## src/rtl/universal_barrel_shifter_if.sv

```systemverilog
// Operand/result bundle for universal_barrel_shifter.
// The master side drives operands and the slave side returns the registered result.
interface universal_barrel_shifter_if #(
    parameter int WIDTH   = 16,
    parameter int SHAMT_W = 4
);
    logic               in_valid;
    logic [WIDTH-1:0]   a;
    logic [SHAMT_W-1:0] shift;
    logic               shift_choice;
    logic               rotate;
    logic [WIDTH-1:0]   out;
    logic               out_valid;

    modport master (
        output in_valid, a, shift, shift_choice, rotate,
        input  out, out_valid
    );

    modport slave (
        input  in_valid, a, shift, shift_choice, rotate,
        output out, out_valid
    );
endinterface

```

## src/rtl/universal_barrel_shifter.sv

```systemverilog
// Registered logical barrel shifter: a log2 network of 1/2/4/8... stages, then one output register.
// Optional macro ROTATE_EN adds rotate support; without it the rotate input is ignored.
module universal_barrel_shifter #(
    parameter int WIDTH   = 16,
    parameter int SHAMT_W = 4
) (
    input  logic                         clk,
    input  logic                         rst_n,
    universal_barrel_shifter_if.slave    bus
);
    logic [WIDTH-1:0] w_stage [0:SHAMT_W];
    logic [WIDTH-1:0] w_result;
    logic [WIDTH-1:0] r_out;
    logic             r_out_valid;

    // Right shifts reuse the left-shift network by mirroring the word on the way in and out.
    generate
        for (genvar gi = 0; gi < WIDTH; gi++) begin : g_mirror
            assign w_stage[0][gi] = bus.shift_choice ? bus.a[gi] : bus.a[WIDTH-1-gi];
            assign w_result[gi]   = bus.shift_choice ? w_stage[SHAMT_W][gi]
                                                     : w_stage[SHAMT_W][WIDTH-1-gi];
        end
    endgenerate

    generate
        for (genvar gi = 0; gi < SHAMT_W; gi++) begin : g_stage
            localparam int STEP = 1 << gi;
`ifdef ROTATE_EN
            assign w_stage[gi+1] = !bus.shift[gi] ? w_stage[gi] :
                                   bus.rotate     ? {w_stage[gi][WIDTH-1-STEP:0],
                                                     w_stage[gi][WIDTH-1:WIDTH-STEP]} :
                                                    {w_stage[gi][WIDTH-1-STEP:0],
                                                     {STEP{1'b0}}};
`else
            assign w_stage[gi+1] = !bus.shift[gi] ? w_stage[gi] :
                                                    {w_stage[gi][WIDTH-1-STEP:0],
                                                     {STEP{1'b0}}};
`endif
        end
    endgenerate

`ifndef ROTATE_EN
    logic w_unused_rotate;
    assign w_unused_rotate = bus.rotate;
`endif

    always_ff @(posedge clk) begin
        if (!rst_n) begin
            r_out       <= '0;
            r_out_valid <= 1'b0;
        end else begin
            r_out_valid <= bus.in_valid;
            if (bus.in_valid) begin
                r_out <= w_result;
            end
        end
    end

    assign bus.out       = r_out;
    assign bus.out_valid = r_out_valid;
endmodule

```

## src/flat_wrapper.sv

```systemverilog
// flat-port wrapper written by rule: the top's interface ports become plain ports
module universal_barrel_shifter_flat 
#(
    parameter int WIDTH   = 16,
    parameter int SHAMT_W = 4
)
  (clk, rst_n, bus_in_valid, bus_a, bus_shift, bus_shift_choice, bus_rotate, bus_out, bus_out_valid);
  universal_barrel_shifter_if #(.WIDTH(WIDTH), .SHAMT_W(SHAMT_W)) bus_i ();
  input  logic clk;
  input  logic rst_n;
  input wire logic [$bits(bus_i.in_valid)-1:0] bus_in_valid;
  input wire logic [$bits(bus_i.a)-1:0] bus_a;
  input wire logic [$bits(bus_i.shift)-1:0] bus_shift;
  input wire logic [$bits(bus_i.shift_choice)-1:0] bus_shift_choice;
  input wire logic [$bits(bus_i.rotate)-1:0] bus_rotate;
  output wire logic [$bits(bus_i.out)-1:0] bus_out;
  output wire logic [$bits(bus_i.out_valid)-1:0] bus_out_valid;
  assign bus_i.in_valid = bus_in_valid;
  assign bus_i.a = bus_a;
  assign bus_i.shift = bus_shift;
  assign bus_i.shift_choice = bus_shift_choice;
  assign bus_i.rotate = bus_rotate;
  assign bus_out = bus_i.out;
  assign bus_out_valid = bus_i.out_valid;
  universal_barrel_shifter #(.WIDTH(WIDTH), .SHAMT_W(SHAMT_W)) u_core (.clk(clk), .rst_n(rst_n), .bus(bus_i));
endmodule
```

## config.mk

```make
export PLATFORM = ihp-sg13g2
export DESIGN_NAME = universal_barrel_shifter_flat
export DESIGN_NICKNAME = d
export VERILOG_FILES = /design/src/rtl/universal_barrel_shifter_if.sv /design/src/rtl/universal_barrel_shifter.sv /design/src/flat_wrapper.sv
export SDC_FILE = /design/constraint.sdc
export NUM_CORES = 1
export LEC_CHECK = 0
export BUFFER_PORTS_ARGS = -buffer_cell sg13g2_buf_4
export CAP_MARGIN = 5
export CORE_ASPECT_RATIO = 0.9
export CORE_MARGIN = 25
export CORE_UTILIZATION = 53
export DETAILED_ROUTE_END_ITERATION = 7
export PLACE_DENSITY = 0.77
export RECOVER_POWER = 50
export SETUP_SLACK_MARGIN = 0.5
export SYNTH_ARGS = -nofsm -noshare
export SYNTH_HDL_FRONTEND = slang
export SYNTH_SLANG_ARGS = --single-unit
```

## constraint.sdc

```tcl
create_clock -name clk -period 1.23 [get_ports clk]
set_input_delay 0.0615 -clock clk [delete_from_list [all_inputs] [get_ports clk]]
set_output_delay 0.0615 -clock clk [all_outputs]
set_load 0.01 [all_outputs]
```

# Yosys cells after proc, flatten, opt, wreduce, memory -nomap -nowiden
# Index checks and enable logic that the tools add are counted.
[totals] out_inout_bits=17 inputBits=25 word_cells=38 romBits=0 n_memories=0 latch_bits=0 regBits=17 mem_bits_rw=0
[classes] add_sub_neg=0 n_mux=36 n_lt_le_gt_ge=0 n_reduce_logical=0 multipliers=0 div=0 shift=0 bitwise=0 n_eq_ne=0
[op_table] op="16-bit 2-to-1 mux" count=4
[op_table] op="1-bit 2-to-1 mux" count=32

# Longest topological paths before layout
# Gate-level depths: netlist of the first run.
[depth] word_depth=6 ltp_mapped=7

# Worst setup path after synthesis of the first run
# Ideal clock, no wire load.
[synth_timing] path_type="input to register" startpoint="input bus_shift[1]" endpoint="register u_core.r_out[1] (netlist: u_core.bus.out[1])" path_slack_ns=0.278 arrival_time_ns=0.828 stages=5 path_buffers=1 cell_sequence="buf_2 mux4_1 mux4_1 a221oi_1 o21ai_1"
[synth_via] elab_chain_len=4
[synth_rtl] element="start: declaration" line="flat_wrapper.sv:13" source="input wire logic [$bits(bus_i.shift)-1:0] bus_shift;"
[synth_rtl] element="16-bit 2-to-1 mux (3 in a row)" line="universal_barrel_shifter.sv:35" source="assign w_stage[gi+1] = !bus.shift[gi] ? w_stage[gi] :"
[synth_rtl] element="1-bit 2-to-1 mux" line="universal_barrel_shifter.sv:20" source="assign w_result[gi] = bus.shift_choice ? w_stage[SHAMT_W][gi]"
[synth_rtl] element="end signal: assignment" line="universal_barrel_shifter.sv:54" source="r_out <= w_result;"
[synth_rtl] element="end: declaration" line="universal_barrel_shifter.sv:13" source="logic [WIDTH-1:0] r_out;"
# Every way passes these cells.
# A chain may end at the register's enable or synchronous reset.

# Final worst setup path of the first run
[layout_timing] startpoint="input bus_shift_choice" endpoint="register u_core.r_out[12] (netlist: u_core.bus.out[12])"
[layout_via] elab_chain_len=6
[layout_rtl] element="start: declaration" line="flat_wrapper.sv:14" source="input wire logic [$bits(bus_i.shift_choice)-1:0] bus_shift_choice;"
[layout_rtl] element="1-bit 2-to-1 mux" line="universal_barrel_shifter.sv:19" source="assign w_stage[0][gi] = bus.shift_choice ? bus.a[gi] : bus.a[WIDTH-1-gi];"
[layout_rtl] element="16-bit 2-to-1 mux (4 in a row)" line="universal_barrel_shifter.sv:35"
[layout_rtl] element="1-bit 2-to-1 mux (*)" line="universal_barrel_shifter.sv:20"
# Every way passes the cells marked *; elsewhere a longest branch is shown, timed or not.

==> results of run 1 <==
==> routing by layer <==
metal	part of all wire	routed length, um	vias to the layer above	track usage
Metal1	-	-	886	-
Metal2	0.53	3978	812	0.1649
Metal3	0.43	3195	58	0.08991
Metal4	0.035	264	0	0
Metal5	0	0	-	0
==> layout make-up <==
class	count	area (um2)
multi-input cells	138	2163
fillers	268	1626
repair buffers	80	963.4
flip-flops and latches	17	832.8
tie cells	17	123.4
clock buffers	5	72.58
inverters	5	29.03
clock inverters	3	16.33
==> registers in the layout, indices dropped and copies added, names as in the netlist <==
register and cells:
u_core.bus.out 16, u_core.bus.out_valid 1
==> synthesized netlist by cell type <==
master    number
mux4_1        19
mux2_1        18
a22oi_1       17
dfrbpq_1      17
o21ai_1       14
nor2_1        12
a221oi_1      11
nor2b_1        9
nand2_1        7
and2_1         6
a21o_1         5
buf_2          5
inv_1          5
buf_1          4
mux2_2         4
nand3_1        4
buf_8          3
a21oi_1        2
and3_1         2
nor3_1         2
nor3_2         2
buf_16         1
buf_4          1
nand2b_1       1
nand3b_1       1
nor2b_2        1
tiehi          1
xor2_1         1
==> power by group through the flow <==
stage	combinational (mW)	sequential, mW	clock [mW]
after floorplan	0.302	0.816	0
after global placement	0.447	0.811	0
after detailed placement	0.460	0.812	0
after CTS	0.489	0.804	0.293
after global routing	0.530	0.803	0.314
final	0.491	0.801	0.288
==> cell families (layout without fill, tap and decap cells) <==
family	Yosys count	count (layout)	share of synthesized area
xor gates and xnor gates	1	1	0.004549
and+or+nand+nor	47	47	0.1319
muxes	41	41	0.3542
other	1	17	0.002274
DFF	17	17	0.2610
buffers and inverters	19	93	0.07278
AOI/OAI and AO/OA	49	49	0.1732
==> path summary, 6_finish.rpt <==
kind | from | end | slack [ns] | cells after the start
setup / recovery | bus_shift_choice | u_core.bus.out[12] | 0.27 | 8
hold / removal | rst_n | u_core.bus.out_valid | 0.05 | 2
setup reg to reg | u_core.bus.out[8] | u_core.bus.out[8] | 0.73 | 2
hold reg to reg | u_core.bus.out[12] | u_core.bus.out[12] | 0.33 | 2
==> cell usage in the layout (no fill, tap or decap), types with 2 or more instances in the layout <==
master | netlist | layout
nor2_2 | 0 | 4
buf_2 | 5 | 9
nor3_2 | 2 | 4
nor2b_2 | 1 | 2
a21o_1 | 5 | 5
mux4_1 | 19 | 19
nor2b_1 | 9 | 8
nor2_1 | 12 | 8
dfrbpq_1 | 17 | 17
buf_1 | 4 | 34
mux2_1 | 18 | 18
and3_1 | 2 | 2
buf_4 | 1 | 29
nand3_1 | 4 | 4
a22oi_1 | 17 | 17
inv_1 | 5 | 7
buf_16 | 1 | 2
and2_1 | 6 | 5
a221oi_1 | 11 | 11
buf_8 | 3 | 4
o21ai_1 | 14 | 14
tiehi | 1 | 17
dlygate4sd2_1 | 0 | 7
mux2_2 | 4 | 4
nand2_1 | 7 | 6
==> stage by stage <==
step	hold slack [ns]	area [um2]	instances
after floorplan	0.2288	3382	191
after global placement	0.2340	3952	247
after detailed placement	0.2340	3952	247
after CTS	0.04597	4206	263
after global routing	0.04308	4200	265
final	0.05020	4200	265
==> worst max-delay path: cells and delay by family <==
| kind | cells | cell delay (ns) |
|---|---|---|
| mux | 2 | 0.40 |
| compound gates | 2 | 0.18 |
| xor+xnor | 1 | 0.14 |
| buf+inv | 3 | 0.24 |
==> what timing repair did <==
| item | CTS | global route |
|---|---|---|
| endpoints found under the setup margin | 16 | 16 |
| hold buffers | 0 | 0 |
| pin swaps | 13 | 11 |
| setup buffers | 8 | 2 |
| gates resized for setup | 15 | 11 |
==> out/summary.txt, run 1 <==
========================================================================================
IR drop worst, VDD                                                              3.254 mV
Data required time at the worst endpoint                                         1.29 ns
Die span in y                                                                   123.6 um
H-Tree Level Count                                                                     2
Remaining number of nets flagged by the antenna check after routing                    0
Flip-flop and latch count after synthesis                                             17
Switching part of the total                                                       0.2320
RSZ-0062 raised after global routing                                                true
CTS tree                                                                            done
Number of instances in the synthesized netlist                                       175
Die outline area                                                               16290 um2
Crit path capture type                                                         flip-flop
HPWL reported at the end of detailed placement                                   6110 um
Slowest stage cell on the critical path                                           mux2_1
Final slew viol count                                                                  0
Post-layout worst setup margin                                                 0.2699 ns
Power density normalized to cell area                                       376.3 nW/um2
Data arrival time of the critical path                                           1.02 ns
Ratio of cells with drive above 1 in the final layout                             0.2340
Number of hold-slack violations in the final timing report                             0
Highest cell delay on the worst timing path                                      0.21 ns
Aggregate global-route resource usage                                            0.06155
Area share of the leading cell type in the synthesized netlist                    0.2610
Share of the yosys chip area belonging to registers                               0.2610
Critical setup path kind                                                          in2reg
Combinational share of power                                                       0.311
Count of cell types in the netlist                                                    28
Tapcell count                                                                          0
Largest fanout of any net on the critical path                                         8
Fmax                                                                            1042 MHz
Overall power consumption                                                       1.580 mW
Floorplan row count                                                                   19
Fin Clk Skew                                                                        0 ns
Via count of the first global-routing pass                                          1831
Place WS                                                                     -0.02630 ns
Netlist Area Pre-Place                                                          3192 um2
Count of buffers inserted at the top-level ports                                      40
DR DRC count                                                                           0
Total via count in the routed design                                                1756
Routed vias/inst                                                                   6.626
Final setup fails                                                                      0
Last weighted congestion value of the routability-driven placer                   0.5085
Fraction of power consumed by the clock network                                    0.182
Portion of the clock cycle consumed by the worst path in the final layout         0.7806
Post-Route WL                                                                    7438 um
Transition time of the tightest slew-check pin                                 0.2942 ns
Result of the run                                                           finished clean
YS warnings                                                                            1
Pin count of the biggest net entering global routing                                   9
Sequence of cells on the critical path                                      buf_16 -> buf_2 -> xor2_1 -> mux2_1 -> buf_2 -> mux4_1 -> a21oi_2 -> o21ai_1
Layout net count                                                                     289
Initial standard-cell utilization of the core                                     0.5478
Iteration-0 DRC count of the detailed router                                         146
Cell types with the largest area share after synthesis                      dfrbpq_1 26%, mux4_1 23%, mux2_1 10%
Final core utilization                                                            0.7210
Antenna violations before repair                                                       0
Total core area                                                                 5826 um2
Final critical-path required period                                            0.9601 ns
Max cap viols                                                                          0
Internal Power                                                                  1.214 mW
Type of the tightest min-delay check                                              in2reg
Kind of start point of the critical path                                      input port
Diode count                                                                            0
Most repeated library cell on the critical path                                    buf_2
Number of max-fanout violations in the final report                                    0
Net switching component of the power                                            366.6 uW
Final setup TNS                                                                     0 ns
Library cell occupying the most area in the post-synthesis netlist              dfrbpq_1
Width of the die                                                                131.8 um
Register share of total power                                                      0.507
Boundary Pins                                                                         42
Total number of clock tree sinks                                                      17
Clock root buffer master                                                           buf_4
First-pass GRT wire length                                                      11680 um
Worst-skew pair later-pin latency                                                0.18 ns
Syn Area/Cell                                                                  18.24 um2
Routed length per placed instance                                               28.07 um
CTS clk-pin slew, worst paths                                                    0.04 ns
Gr ovfl total                                                                          0
Number of buffers created by CTS                                                       5
First-pass iteration count of the detailed router                                      4
Static leakage                                                                  133.6 nW
Largest buffer count on any clock path                                                 2
Area growth from synthesis to final layout                                        31.61%
Worst slew margin                                                                 0.8827
========================================================================================
(Power assumes the default switching activity.)
==> inputs of run 2 (changes only) <==
clock period = 0.9 ns   (was 1.23 ns; I/O delays follow)
==> out/summary.txt, run 2 (synthesized netlist as in run 1, its figures left out) <==
========================================================================================
Top cell family by delay on the critical path                               multiplexers
Post-Route WL                                                                    8724 um   +17%
Post-layout worst setup margin                                               -0.02590 ns   -0.2958 ns
Largest fanout of any net on the critical path                                         8   unchanged
Iteration-0 DRC count of the detailed router                                         215   +47%
Total via count in the routed design                                                2021   +15%
HPWL reported at the end of detailed placement                                   7282 um   +19%
Routed vias/inst                                                                   6.478   -2.2%
Failing checks                                                              setup timing
Routed length per placed instance                                               27.96 um   -0.38%
Aggregate global-route resource usage                                            0.07378   +0.01224
Commonest non-fill, non-tap cells in the layout                             72 x buf_1, 28 x buf_4, 21 x buf_8, 19 x mux4_1, 18 x mux2_1
Detailed-routed wire length on Metal4                                             560 um   +110%
Antenna violations before repair                                                       0   unchanged
Data arrival time of the critical path                                           0.99 ns   -0.03 ns
Crit path capture type                                                         flip-flop
Die outline area                                                               16290 um2   unchanged
Final setup fails                                                                     10   +10
Setup slack of the most critical reg-to-reg path                                 0.36 ns   -0.37 ns
Multi-input gate area in the final layout                                       2148 um2   -0.67%
Fmax                                                                            1080 MHz
Place WS                                                                      -0.3042 ns   -0.2779 ns
Metal2 WL                                                                        4767 um   +20%
Slowest stage cell on the critical path                                         a221oi_1
Count of buffers inserted at the top-level ports                                      40   unchanged
Diode count                                                                            0   unchanged
Largest buffer count on any clock path                                                 2   unchanged
Last weighted congestion value of the routability-driven placer                   0.5104   +0.37%
Tightest hold margin                                                          0.05695 ns   +0.006750 ns
Width of the die                                                                131.8 um   unchanged
CTS clk-pin slew, worst paths                                                    0.04 ns   about the same
DR DRC count                                                                           0   unchanged
Initial standard-cell utilization of the core                                     0.5478   unchanged
Area growth from synthesis to final layout                                        50.43%
First-pass GRT wire length                                                      13840 um   +18%
Max cap viols                                                                          0   unchanged
Overall power consumption                                                       2.328 mW   +47%
Tapcell count                                                                          0   unchanged
Fin Clk Skew                                                                        0 ns   unchanged
Fillers                                                                              215   -20%
Final slew viol count                                                                  0   unchanged
Highest cell delay on the worst timing path                                      0.23 ns   +0.02 ns
Number of hold-slack violations in the final timing report                             0   unchanged
Number of max-fanout violations in the final report                                    0   unchanged
Boundary Pins                                                                         42   unchanged
Critical setup path kind                                                          in2reg
Total core area                                                                 5826 um2   unchanged
Leading cell type in the layout, fill and taps excluded                            buf_1
Type of the tightest min-delay check                                              in2reg
Final critical-path required period                                            0.9259 ns
Portion of the clock cycle consumed by the worst path in the final layout          1.029
Die span in y                                                                   123.6 um   unchanged
Clock root buffer master                                                           buf_4
Sequence of cells on the critical path                                      buf_16 -> buf_8 -> mux2_2 -> nor2b_2 -> mux4_1 -> a221oi_1 -> o21ai_1
Total number of clock tree sinks                                                      17   unchanged
Power density normalized to cell area                                       485.0 nW/um2   +29%
Max reg flops                                                                         16   unchanged
Worst slew margin                                                                 0.8856   +0.002914
Layout net count                                                                     336   +16%
Number of buffers created by CTS                                                       5   unchanged
Static leakage                                                                  113.2 nW   -15%
Transition time of the tightest slew-check pin                                 0.2869 ns   -0.007307 ns
Pin count of the biggest net entering global routing                                   9   unchanged
Result of the run                                                           complete, but fails checks
H-Tree Level Count                                                                     2   unchanged
CP Buf/Inv Count                                                                       2   -1
Via count of the first global-routing pass                                          2066   +13%
Ratio of cells with drive above 1 in the final layout                             0.2756   +0.04168
Kind of start point of the critical path                                      input port
Reg area                                                                       851.0 um2   +2.2%
Worst-skew pair later-pin latency                                                0.19 ns   about the same
Routed length on Metal3                                                          3397 um   +6.3%
RSZ-0062 raised after global routing                                                true
Gr ovfl total                                                                          0   unchanged
CTS tree                                                                            done
First-pass iteration count of the detailed router                                      4   unchanged
Remaining number of nets flagged by the antenna check after routing                    0   unchanged
Floorplan row count                                                                   19   unchanged
IR drop worst, VDD                                                              4.885 mV   +50%
Data required time at the worst endpoint                                         0.97 ns   -0.32 ns
========================================================================================
[run 2: cell count changes in the layout (fill, tap and decap cells not counted), moves of 2 or more]
| cell | before | now |
|---|---|---|
| nor3_1 | 0 | 2 |
| dfrbpq_1 | 17 | 7 |
| dfrbpq_2 | 0 | 10 |
| dlygate4sd2_1 | 7 | 0 |
| nor3_2 | 4 | 2 |
| buf_1 | 34 | 72 |
| buf_8 | 4 | 21 |
[run 2: layer usage]
metal   vias up  track usage  part of all wire
Metal1      979            -                 -
Metal2      945       0.2044              0.55
Metal3       97       0.1002              0.39
Metal4        0     0.003059             0.064
Metal5        -            0                 0
[run 2: final cells by class]
type                            count  share of cell area
Inverter                            5            0.006047
Clock buffer                        5             0.01512
Timing Repair Buffer              127              0.3250
Sequential cell                    17              0.1772
Clock inverter                      3            0.003401
Tie cell                           17             0.02570
Multi-Input combinational cell    138              0.4475
[run 2: worst paths after layout]
kind	endpoint	start	depth (start not counted)
worst min register to register	u_core.bus.out[9]	u_core.bus.out[9]	2
worst max register to register	u_core.bus.out[6]	u_core.bus.out[6]	2
worst max-delay path	u_core.bus.out[14]	bus_shift_choice	7
worst min-delay path	u_core.bus.out[5]	rst_n	3
[run 2: tightest hold or removal path, cell delays in order]
cell	delay [ns]
buf_4	0.07
o21ai_1	0.05
a221oi_1	0.04
[run 2: timing repair]
action,4_1_cts,5_1_grt
endpoints found under the setup margin,33,33
resized for setup,47,1
pin swaps,17,10
gates cloned,0,0
hold buffers,0,0
setup buffers,9,1
[run 2: metrics by stage]
step	cells	cell area [um2]	util	setup TNS (ns)
2_1_floorplan	191	3407	-	-0.07753
3_3_place_gp	294	4351	0.7468	-3.067
3_5_place_dp	294	4351	0.7468	-4.047
4_1_cts	311	4814	0.8262	-0.03005
5_1_grt	312	4801	0.8240	-0.8157
6_report	312	4801	0.8240	-0.1142
[run 2: where the power goes]
group	internal [mW]	total [mW]	switching, mW
Combinational	0.469	0.807	0.338
Clock	0.214	0.407	0.193
Sequential	1.09	1.11	0.0254
